===== src/rtl/program_counter_ras.sv =====
// program_counter_ras: fetch PC with jump/call/return/branch redirects; return-address stack built only when PC_RAS_EN is defined
module program_counter_ras #(
  parameter int WIDTH = 32,
  parameter logic [WIDTH-1:0] RESET_VECTOR = '0,
  parameter int STRIDE = 4,
  parameter int RAS_DEPTH = 8,
  localparam int CW = $clog2(RAS_DEPTH + 1)
) (
  input  logic             clk_i,
  input  logic             rst_ni,
  input  logic             enable_i,
  input  logic             jump_i,
  input  logic             call_i,
  input  logic             return_i,
  input  logic             branch_i,
  input  logic [WIDTH-1:0] target_i,
  input  logic [WIDTH-1:0] offset_i,
  output logic [WIDTH-1:0] pc_current_o,
  output logic [CW-1:0]    ras_count_o,
  output logic             ras_overflow_o,
  output logic             ras_underflow_o
);
  logic [WIDTH-1:0] pc_q, pc_seq, pc_next;
  assign pc_seq = pc_q + WIDTH'(STRIDE);
  assign pc_current_o = pc_q;
  always_ff @(posedge clk_i or negedge rst_ni)
    if (!rst_ni) pc_q <= RESET_VECTOR;
    else if (enable_i) pc_q <= pc_next;
`ifdef PC_RAS_EN
  localparam int PW = $clog2(RAS_DEPTH);
  logic [WIDTH-1:0] ras_q [RAS_DEPTH];
  logic [PW-1:0] wp_q, wp_top;
  logic [CW-1:0] count_q;
  logic do_call, do_ret, empty, full, ovf_q, unf_q;
  always_comb begin
    do_call = !jump_i && call_i;
    do_ret = !jump_i && !call_i && return_i;
    empty = count_q == '0;
    full = count_q == CW'(RAS_DEPTH);
    wp_top = wp_q - PW'(1);
    pc_next = (jump_i || call_i) ? target_i :
              do_ret ? (empty ? pc_seq : ras_q[wp_top]) :
              branch_i ? pc_q + offset_i : pc_seq;
  end
  // a push onto a full stack overwrites the oldest slot, which is exactly where wp_q points
  always_ff @(posedge clk_i or negedge rst_ni)
    if (!rst_ni) begin
      wp_q <= '0;
      count_q <= '0;
      ovf_q <= 1'b0;
      unf_q <= 1'b0;
    end else if (enable_i) begin
      ovf_q <= do_call && full;
      unf_q <= do_ret && empty;
      if (do_call) begin
        wp_q <= wp_q + PW'(1);
        if (!full) count_q <= count_q + CW'(1);
      end else if (do_ret && !empty) begin
        wp_q <= wp_top;
        count_q <= count_q - CW'(1);
      end
    end else begin
      ovf_q <= 1'b0;
      unf_q <= 1'b0;
    end
  always_ff @(posedge clk_i)
    if (enable_i && do_call) ras_q[wp_q] <= pc_seq;
  assign ras_count_o = count_q;
  assign ras_overflow_o = ovf_q;
  assign ras_underflow_o = unf_q;
`else
  assign pc_next = (jump_i || call_i) ? target_i :
                   (!return_i && branch_i) ? pc_q + offset_i : pc_seq;
  assign ras_count_o = '0;
  assign ras_overflow_o = 1'b0;
  assign ras_underflow_o = 1'b0;
`endif
endmodule


===== config.mk =====
export PLATFORM = ihp-sg13g2
export DESIGN_NAME = program_counter_ras
export DESIGN_NICKNAME = d
export VERILOG_FILES = /design/src/rtl/program_counter_ras.sv
export SDC_FILE = /design/constraint.sdc
export NUM_CORES = 1
export LEC_CHECK = 0
export BUFFER_PORTS_ARGS = -buffer_cell sg13g2_buf_4
export CAP_MARGIN = 20
export CORE_ASPECT_RATIO = 2
export CORE_UTILIZATION = 50
export DETAILED_ROUTE_END_ITERATION = 12
export PLACE_DENSITY = 0.74
export SYNTH_ARGS = -nofsm -noshare
export SYNTH_HDL_FRONTEND = slang
export SYNTH_SLANG_ARGS = --single-unit

===== constraint.sdc =====
create_clock -name clk_i -period 3.6 [get_ports clk_i]
set_clock_uncertainty 0.05 [all_clocks]
set_input_delay 0.18 -clock clk_i [delete_from_list [all_inputs] [get_ports clk_i]]
set_output_delay 0.18 -clock clk_i [all_outputs]
set_load 0.1 [all_outputs]

# Yosys cells after proc, flatten, opt, wreduce, memory -nomap -nowiden
# Cells that the tools add are included.
# totals
inputBits	71
out_inout_bits	38
register_bits	32
word_cells	8
# classes
reduce_logical	3
addsub	2
mux	2
# op_table
op	n
$mux W32	2
$add A32 B3 Y32 const B	1
$add A32 B32 Y32	1
$logic_and A1 B1 Y1	1
$logic_not A1 Y1	1
$logic_or A1 B1 Y1	1

# Depth between registers and ports, before layout
# Gate-level depths: netlist of the first run.
# logic_depth
depth_word	4
mapped_depth	16
ltp_nobuf	13

# Least setup slack after synthesis of the first run
# No wires, ideal clock.
# synth_path
path_kind	register to register
start	register pc_q[2] (netlist: pc_current_o[2])
end	register pc_q[24] (netlist: pc_current_o[24])
stages_incl_launch_ff	15
arrival_ns	2.220
required_time_ns	3.425
slack_ns	1.205
synth_period_minus_slack_ns	2.395
setup_time_ns	0.125
n_path_buf	1
path_cell_list	dfrbpq_1 buf_8 nand2_2 a221oi_1 a221oi_1 o21ai_1 or3_2 a21oi_2 o21ai_1 a21o_2 a21oi_2 o21ai_1 nand3_1 o21ai_1 a22oi_1
# synth_between
elab_chain_len	3
word_cells_on_any_way	4
cone_classes	add/sub: 2; mux: 2
# synth_rtl
element	line	rtl
start: declaration	23	logic [WIDTH-1:0] pc_q, pc_seq, pc_next;
start signal: assignment	28	else if (enable_i) pc_q <= pc_next;
$add A32 B3 Y32 / $add A32 B32 Y32 (equally long branches)	24, 73	
$mux W32 (*)	73	(!return_i && branch_i) ? pc_q + offset_i : pc_seq;
$mux W32 (*)	72	assign pc_next = (jump_i || call_i) ? target_i :
# Mark *: on every way between the ends. The rest lies on a longest branch, timed or not.
# A chain may end at the register's enable or synchronous reset.

# Worst setup path after layout of the first run
# layout_path
start	register pc_q[2] (netlist: pc_current_o[2])
end	register pc_q[31] (netlist: pc_current_o[31])
# Same word-level chain as after synthesis.

==> metrics.cfg, run 1 <==
[sta]
drv_fanout=0
fin_setup_tns_ns=0
final_hold_viol_count=0
finalCritPeriodShare_pct=70.8
timing.slew.headroom_pct=83.1
setup_violations=0
finalCriticalPeriod_ns=2.55
max_freq_mhz=392
drv_slew=0
rsz0062_at_grt=false
tightestPinTransition_ns=0.423

[routing]
viasPerCell=6.76
detail_route.wl_per_cell_um=27.0
drc=0
drtPass1Iterations=4
wirelength_um=20200
vias=5072
antenna_left=0
drt_iter0_drc=440

[floorplan]
die-height_um=208
coreArea_um2=14600
dieArea_um2=25300
initial_core_util_pct=51.3
num_io_pins=109
die_w_um=122
num_rows=45
tap_cells=0

[worst_setup_path]
r2r-start=pc_current_o[2]
cp_top_family=compound AO/OA/AOI/OAI gates
crit_chain=buf_1, nand2_2, a221oi_1, a221oi_1, nor2_2, nor4_2, nor3_2, nand3_1, a22oi_1, nor4_1, nor3_2, a21oi_1, o21ai_1, nor2b_1
required_ns=3.60
r2r-end=pc_current_o[31]
critical_path_class=register to register
crit_path_start_kind=register
cp_max_fo=8
cp_slowest_cell=a221oi_1
rrSetupSlack_ns=1.05
cpPeakStageDelay_ns=0.30
crit_buf_inv=1
end_kind=register
crit_arrival_ns=2.55
cp.depth=14
r2r_cells=14

[clock_tree]
cts_made_buffers=9
root_buffer=buf_8
clkTransAtPathRegs_ns=0.03
cts.path.max_buffers=2
cts_hold_buf=0
clk_latency_ns=0.17
htree_levels=3
ctsResizeCount=0
clkSinkCount=32
post-cts-setup-buffers=0
cts_tree=built

[logic_synthesis]
ys_types=39
synth_seq_cells=32
yosysSeqAreaShare_pct=20.9
syn_area_per_cell_um2=11.6
yosysWarnings=1
syn_inst=647
netlist_area_um2=7500

[flow_run]
drv_cap=0

[placed_design]
port_buffers=102
dpl.cell_count=741
gp_congestion=0.522
place_hpwl_um=16900

[global_route]
antenna_found_initial=0
grt-ovfl-total=0
first_global_vias=4525
grt_pass1_wl_um=30700
track_usage_pct=10.9
grt_max_degree=9

[hold_path]
min_to=pc_current_o[22]
worstHoldStart=enable_i
hold_depth=2
hold_class=input port to register

[layout]
nFillCells=861
largest_reg_flops=32
final_net_count=823
area_delta_synth_final_pct=19.7
multi_input_area_um2=5060
fin_cells=750
diodes=0
drive_gt1_share_pct=17.1
final_core_util_pct=61.5
regArea_um2=1570

[power_and_ir_drop]
ir_drop_uv=2090
power_density_nw_per_um2=171
finalPower_uw=1530
p_leak_uw=0.396

[status]
status=completed

## cells by family after synthesis
| kind of cell | Yosys count | share of synthesized area, % |
|---|---|---|
| AND/OR/NAND/NOR | 239 | 29.2 |
| flip-flops | 32 | 20.9 |
| multiplexers | 4 | 0.967 |
| buffers and inverters | 108 | 11.5 |
| AO/OA/AOI/OAI | 226 | 30.1 |
| XOR/XNOR | 37 | 7.16 |
| other | 1 | 0.0967 |
## cells in the mapped netlist (all sizes together)
| cell | number | area [µm²] |
|---|---|---|
| o21ai | 104 | 943 |
| nor2 | 59 | 432 |
| nor3 | 30 | 301 |
| nand4 | 10 | 109 |
| mux2 | 4 | 72.6 |
| and3 | 7 | 88.9 |
| a21o | 21 | 269 |
| or3 | 7 | 92.5 |
| nor2b | 5 | 45.4 |
| or2 | 9 | 81.6 |
| dfrbpq | 32 | 1570 |
| nand2b | 13 | 123 |
| a21oi | 60 | 561 |
| and4 | 4 | 58.1 |
| xor2 | 14 | 203 |
| xnor2 | 23 | 334 |
| tielo | 1 | 7.26 |
| nor4 | 9 | 120 |
| nand3b | 3 | 38.1 |
| a22oi | 29 | 315 |
| and2 | 12 | 109 |
| inv | 41 | 223 |
| a221oi | 12 | 174 |
| buf | 67 | 640 |
| nand2 | 39 | 287 |
| nand3 | 29 | 263 |
| or4 | 3 | 43.5 |
## where the power goes
part | total (µW) | switching [µW] | internal (µW)
Clock | 292 | 108 | 183
Sequential | 560 | 36.3 | 524
Combinational | 680 | 450 | 231
## layer usage
| metal | vias to the layer above | wire length (µm) | global-route usage (%) |
|---|---|---|---|
| Metal1 | 2490 | - | - |
| Metal2 | 2289 | 10900 | 31.0 |
| Metal3 | 293 | 7550 | 13.9 |
| Metal4 | 0 | 1790 | 0.580 |
| Metal5 | - | 0 | 0 |
## layout make-up
| cell class | count | share of cell area (%) |
|---|---|---|
| multi-input combinational | 506 | 56.4 |
| inverter | 41 | 2.48 |
| clock buffer | 9 | 2.36 |
| sequential | 32 | 17.5 |
| timing repair buffer | 156 | 20.8 |
| tie | 6 | 0.485 |
## cells in the final DEF, fill, tap and decap left out, types with 4 or more instances in the layout
cell type  instances
nor3_2             4
nor2b_1            5
nor2_1            58
xnor2_1           23
nor3_1            26
a221oi_1          12
nand4_1           10
xor2_1            14
a22oi_1           29
or3_1              5
or2_1              9
tielo              6
buf_4            102
dfrbpq_1          32
nor4_1             7
inv_1             41
nand3_1           29
nand2b_1          12
and3_1             5
nand2_1           38
a21o_1            20
buf_1             54
and2_1            12
o21ai_1          104
and4_1             4
a21oi_1           57
buf_8              9
mux2_1             4
## through the flow
| stage | cell area, µm² | setup slack, ns | hold slack [ns] |
|---|---|---|---|
| finish | 8980 | 1.05 | 0.150 |
| global placement | 8770 | 1.18 | 0.249 |
| global route | 8980 | 0.809 | 0.134 |
| detailed placement | 8770 | 1.07 | 0.244 |
| CTS | 8980 | 1.06 | 0.137 |
| floorplan | 7540 | 1.21 | 0.227 |
## worst max path at each step
| stage | from | endpoint | slack [ns] |
|---|---|---|---|
| after detailed placement | pc_current_o[2] | pc_current_o[24] | 1.07 |
| after global routing | pc_current_o[2] | pc_current_o[30] | 0.81 |
| after floorplan | pc_current_o[2] | pc_current_o[24] | 1.21 |
| final | pc_current_o[2] | pc_current_o[31] | 1.05 |
| after CTS | pc_current_o[2] | pc_current_o[31] | 1.06 |
| after global placement | pc_current_o[2] | pc_current_o[31] | 1.18 |
(Power assumes the default switching activity.)
==> run 2, diff against run 1 <==
Settings changed: ABC_AREA set to 1, PLACE_DENSITY 0.74 to 0.78.
Clock period 3.6 ns to 2.2 ns, I/O delays scaled along.
==> run 2 against run 1 <==
  * The flow now finishes with violations (setup timing)
  * Die area decreased by 11%
  * Synthesized cell count decreased by 2.5%
  * Sequential power increased by 63%
  * Register-to-register slack got worse by 1.9 ns
  * Global-route usage increased by 5.9 points
  * Wire length increased by 21%
  * Setup slack got worse by 1.9 ns
  * Core utilization increased by 17 points
  * Maximum frequency decreased by 17%
  * Final cell count increased by 26%
==> metrics.cfg, run 2 <==
[status]
status=complete, but fails checks
violations=setup timing

[worst_setup_path]
crit_path_start_kind=register
required_ns=2.20
cpMostUsedCell=nand2_2
cp_slowest_cell=dfrbpq_2
cpPeakStageDelay_ns=0.19
r2r-start=pc_current_o[2]
rrSetupSlack_ns=-0.87
crit_arrival_ns=3.07
r2r_cells=37
endpoint=pc_current_o[30]
critical_path_class=register to register
r2r-end=pc_current_o[30]
end_kind=register
cp_max_fo=4
worstSetupStartpoint=pc_current_o[2]

[sta]
worst_slack_ns=-0.865
finalCritPeriodShare_pct=139
rsz0062_at_grt=true
drv_fanout=0
final_hold_viol_count=0
finalCriticalPeriod_ns=3.07
timing.slew.headroom_pct=84.6
setup_violations=20
drv_slew=0
max_freq_mhz=326
tightestPinTransition_ns=0.387

[logic_synthesis]
synth_compound_area_share_pct=19.0
syn_inst=631
synth_seq_cells=32
synthMuxAreaShare_pct=0
syn_area_per_cell_um2=10.2
synth_top_flop_cell=dfrbpq_1
synth_comb_area_leader=simple AND/OR/NAND/NOR gates
netlist_top_cells_area=dfrbpq_1 (24%), nand2_1 (14%), inv_1 (9.0%)
netlist_area_um2=6450
synth_area_leader_cell=dfrbpq_1
synth-simple-area-share_pct=40.3
yosysWarnings=1
synthTopCellsByCount=nand2_1 (123), inv_1 (107), nor2_1 (75)
yosysMostFrequentCell=nand2_1
ys_types=25
yosysTopAreaCellShare_pct=24.3
synth-xor-area-share_pct=3.83
yosysSeqAreaShare_pct=24.3

[clock_tree]
cts_hold_buf=0
clkTransAtPathRegs_ns=0.04
cts_made_buffers=9
clk_latency_ns=0.18
cts.path.max_buffers=2
root_buffer=buf_8
htree_levels=3
cts_tree=built
clkSinkCount=32

[placed_design]
gp_congestion=0.534
place_hpwl_um=14000
dpl_cell_area_um2=8670
port_buffers=102

[floorplan]
dieArea_um2=22600
die_w_um=115
initial_core_util_pct=51.0
tap_cells=0
die-height_um=196
num_rows=42
coreArea_um2=12700
num_io_pins=109

[hold_path]
hold_class=input port to register

[layout]
final_core_util_pct=78.7
layout_common_cells=buf_1 (196), buf_4 (105), inv_1 (102)
largest_reg_flops=32
diodes=0
final_common_cell=buf_1
nFillCells=560
area_delta_synth_final_pct=54.3
drive_gt1_share_pct=25.4
fin_area_um2=9950
final_net_count=1012

[routing]
antenna_left=0
drtPass1Iterations=5
drc=0
wirelength_um=24600
drt_iter0_drc=535
detail_route.wl_per_cell_um=26.0
viasPerCell=6.05
vias=5722

[power_and_ir_drop]
power_density_nw_per_um2=273
ir_drop_uv=4440
p_leak_uw=0.250

[global_route]
grt-ovfl-total=0
antenna_found_initial=0
grt_pass1_wl_um=41400
grt_max_degree=9
first_global_vias=6047
track_usage_pct=16.8

[flow_run]
drv_cap=0

## run 2: cell count changes in the layout (fill, tap and decap cells not counted), sizes merged, moves of 24 or more
cell,delta
nor3,-24
o21ai,-54
nand2,+96
buf,+167
inv,+74
nor2,+27
## run 2: power breakdown
group	total, µW	switching [µW]	internal, µW
Combinational	1270	792	473
Clock	541	205	336
Sequential	914	55.0	859
## run 2: how the worst min path moves through the flow
| stage | cells after the start | slack [ns] | end | startpoint |
|---|---|---|---|---|
| 2_1_floorplan | 0 | 0.16 | pc_current_o[10] | rst_ni |
| 3_3_place_gp | 2 | 0.24 | pc_current_o[4] | enable_i |
| 3_5_place_dp | 2 | 0.24 | pc_current_o[5] | enable_i |
| 4_1_cts | 2 | 0.05 | pc_current_o[5] | enable_i |
| 5_1_grt | 1 | 0.07 | pc_current_o[26] | rst_ni |
| 6_report | 2 | 0.07 | pc_current_o[4] | enable_i |
## run 2: critical path, delay by kind of cell (launching register included)
| family | cells | cell delay (ns) |
|---|---|---|
| AND/OR/NAND/NOR | 31 | 2.08 |
| AO/OA/AOI/OAI | 1 | 0.10 |
| buffers and inverters | 5 | 0.50 |
| flip-flops | 1 | 0.19 |
## run 2: logic make-up (layout without fill, tap and decap cells)
| family | count (synthesis) | after routing |
|---|---|---|
| AOI/OAI and AO/OA | 129 | 129 |
| and+or+nand+nor | 315 | 315 |
| xor gates and xnor gates | 17 | 17 |
| other | 1 | 6 |
| DFF | 32 | 32 |
| buffers and inverters | 137 | 447 |
## run 2: layer usage
metal | vias up | routed length (µm) | GRT usage, % | share of wire, %
Metal1 | 2639 | - | - | -
Metal2 | 2539 | 12200 | 46.0 | 50
Metal3 | 542 | 7440 | 16.0 | 30
Metal4 | 2 | 4910 | 11.0 | 20
Metal5 | - | 8 | 0 | 0.033
## run 2: stage by stage
| stage | std cells | power (µW) | setup TNS (ns) | worst slack (ns) | hold WS [ns] |
|---|---|---|---|---|---|
| final | 946 | 2720 | -10.29 | -0.865 | 0.0714 |
| after global routing | 946 | 2860 | -13.97 | -1.04 | 0.0672 |
| after CTS | 1086 | 2710 | -8.43 | -0.547 | 0.0509 |
| after detailed placement | 833 | 1880 | -5.49 | -0.644 | 0.241 |
| after global placement | 833 | 1860 | -4.73 | -0.603 | 0.238 |
| after floorplan | 636 | 1550 | -5.86 | -0.918 | 0.157 |
## run 2: what timing repair did
| item | CTS | global route |
|---|---|---|
| resized for setup | 34 | 56 |
| pin swaps | 12 | 26 |
| endpoints found under the setup margin | 15 | 25 |
| setup buffers | 248 | 32 |
## run 2: layout make-up
| type | instances | area, µm² | area share (%) |
|---|---|---|---|
| sequential | 32 | 1580 | 15.9 |
| clock buffer | 16 | 263 | 2.64 |
| multi-input combinational | 461 | 4290 | 43.1 |
| timing repair buffer | 316 | 3120 | 31.4 |
| tie | 6 | 43.5 | 0.438 |
| inverter | 115 | 650 | 6.53 |
==> run 3, diff against run 2 <==
Settings changed: CAP_MARGIN 20 to unset, CORE_ASPECT_RATIO 2 to 0.75, PLACE_DENSITY 0.78 to 0.74.
==> run 3 against run 2 <==
  * The run still ends with setup timing unresolved
  * Via count increased by 4.6%
  * Register-to-register slack got worse by 0.13 ns
  * Total power decreased by 6.2%
  * Core utilization increased by 4.8 points
  * Combinational power about the same
  * Final cell count increased by 3.6%
  * Sequential share of layout area decreased by 0.54 points
  * Worst hold slack got worse by 0.031 ns
  * Clock power decreased by 30%
  * Setup slack got worse by 0.13 ns
  * Critical path depth decreased by 5
  * First-iteration DRC count increased by 21%
  * Critical path type unchanged
  * Critical endpoint is now pc_current_o[10]
  * Largest cell class unchanged
==> metrics.cfg, run 3 (same netlist as run 2, synthesis figures left out) <==
[sta]
tightestPinTransition_ns=0.395
rsz0062_at_grt=true
timing.slew.headroom_pct=84.3
finalCritPeriodShare_pct=145
max_freq_mhz=313
final.hold.worst_slack_ns=0.0408
finalCriticalPeriod_ns=3.19
drv_slew=0
final_hold_viol_count=0
drv_fanout=0
setup_violations=23
worst_slack_ns=-0.993

[floorplan]
dieArea_um2=22200
num_io_pins=109
initial_core_util_pct=52.3
tap_cells=0
die_w_um=166
num_rows=25
coreArea_um2=12300
die-height_um=133

[global_route]
grt-ovfl-total=0
track_usage_pct=16.1
grt_max_degree=9
first_global_vias=6001
grt_pass1_wl_um=40400
antenna_found_initial=0

[clock_tree]
clkSinkCount=32
cts_tree=built
cts.path.max_buffers=2
cts_made_buffers=9
htree_levels=3
root_buffer=buf_4
clk_latency_ns=0.24
clkTransAtPathRegs_ns=0.05

[power_and_ir_drop]
power_density_nw_per_um2=248
power_switching_uw=1040
swShare_pct=40.6
p_leak_uw=0.222
ir_drop_uv=5800
p_seq_share_pct=35.7
combPwrFrac_pct=49.5
pwr-share-clk_pct=14.8
internal-power_uw=1520

[routing]
drtPass1Iterations=5
antenna_left=0
vias=5985
wirelength_um=25100
drc=0
detail_route.wl_per_cell_um=25.6
viasPerCell=6.11
drt_iter0_drc=647

[worst_setup_path]
cp_max_fo=4
cpPeakStageDelay_ns=0.21
crit_path_start_kind=register
critical_path_class=register to register
crit_arrival_ns=3.24
cp_slowest_cell=dfrbpq_2
cpMostUsedCell=buf_1
required_ns=2.25
end_kind=register

[hold_path]
hold_class=input port to register

[status]
violations=setup timing
status=complete, but fails checks

[layout]
layout_common_cells=buf_1 (225), buf_4 (111), inv_1 (99)
largest_reg_flops=32
area_delta_synth_final_pct=59.7
final_common_cell=buf_1
final_net_count=1046
drive_gt1_share_pct=26.2
diodes=0

[placed_design]
gp_congestion=0.522
place_hpwl_um=14400
place_ws_ns=-0.694
port_buffers=102

[flow_run]
drv_cap=0

==> run 3: cell count changes in the layout (fill, tap and decap cells not counted), sizes merged <==
cell | before | now
buf | 332 | 365
dlygate4sd3 | 0 | 1
==> run 3: timing repair <==
action / in CTS / in global routing
setup endpoints to repair: 16 / 25
pin swaps: 43 / 47
resized for setup: 61 / 57
endpoints found under the hold margin: 0 / 2
setup buffers: 226 / 106
hold buffers: 0 / 1
==> run 3: path summary, 6_finish.rpt <==
check | startpoint | end | slack (ns) | cells after the start
worst max-delay path | pc_current_o[1] | pc_current_o[10] | -0.99 | 32
worst min register to register | pc_current_o[27] | pc_current_o[27] | 0.34 | 2
worst min-delay path | target_i[0] | pc_current_o[0] | 0.04 | 3
max in group asynchronous | rst_ni | pc_current_o[14] | 1.13 | 4
min in group asynchronous | rst_ni | pc_current_o[26] | 0.38 | 2
worst max register to register | pc_current_o[1] | pc_current_o[10] | -0.99 | 32
==> run 3: layout make-up <==
cell class                 instances  area (µm²)
timing repair buffer             350        3490
fill                             479        2040
tie                                6        43.5
sequential                        32        1580
multi-input combinational        461        4350
inverter                         115         655
clock buffer                      16         181
==> run 3: critical path, delay by kind of cell (launching register included) <==
family,cells,cell delay (ns)
buffers and inverters,19,1.46
AND/OR/NAND/NOR,10,0.99
AO/OA/AOI/OAI,3,0.36
flip-flops,1,0.21
==> run 3: per-layer routing <==
layer | part of all wire (%) | routed length, µm | GRT usage [%] | up-vias
Metal1 | - | - | - | 2712
Metal2 | 44 | 10900 | 39.9 | 2673
Metal3 | 41 | 10400 | 23.1 | 564
Metal4 | 14 | 3630 | 4.10 | 36
Metal5 | 0.55 | 138 | 0 | -
==> run 3: per-stage QoR <==
stage                     utilization (%)  area, µm²  TNS, ns  std cells  power (µW)
after floorplan                         -       6500    -5.86        636        1550
after global placement               70.6       8710    -5.01        839        1870
after detailed placement             70.6       8710    -6.05        839        1890
after CTS                            86.4      10700   -10.41       1065        2430
after global routing                 83.5      10300   -18.63        980        2670
final                                83.5      10300   -13.90        980        2550
==> run 3: power by group through the flow <==
stage / clock (µW) / sequential, µW / combinational, µW
floorplan: 0 / 1140 / 401
global placement: 0 / 910 / 957
detailed placement: 0 / 912 / 980
CTS: 370 / 905 / 1160
global route: 405 / 916 / 1340
finish: 378 / 910 / 1260
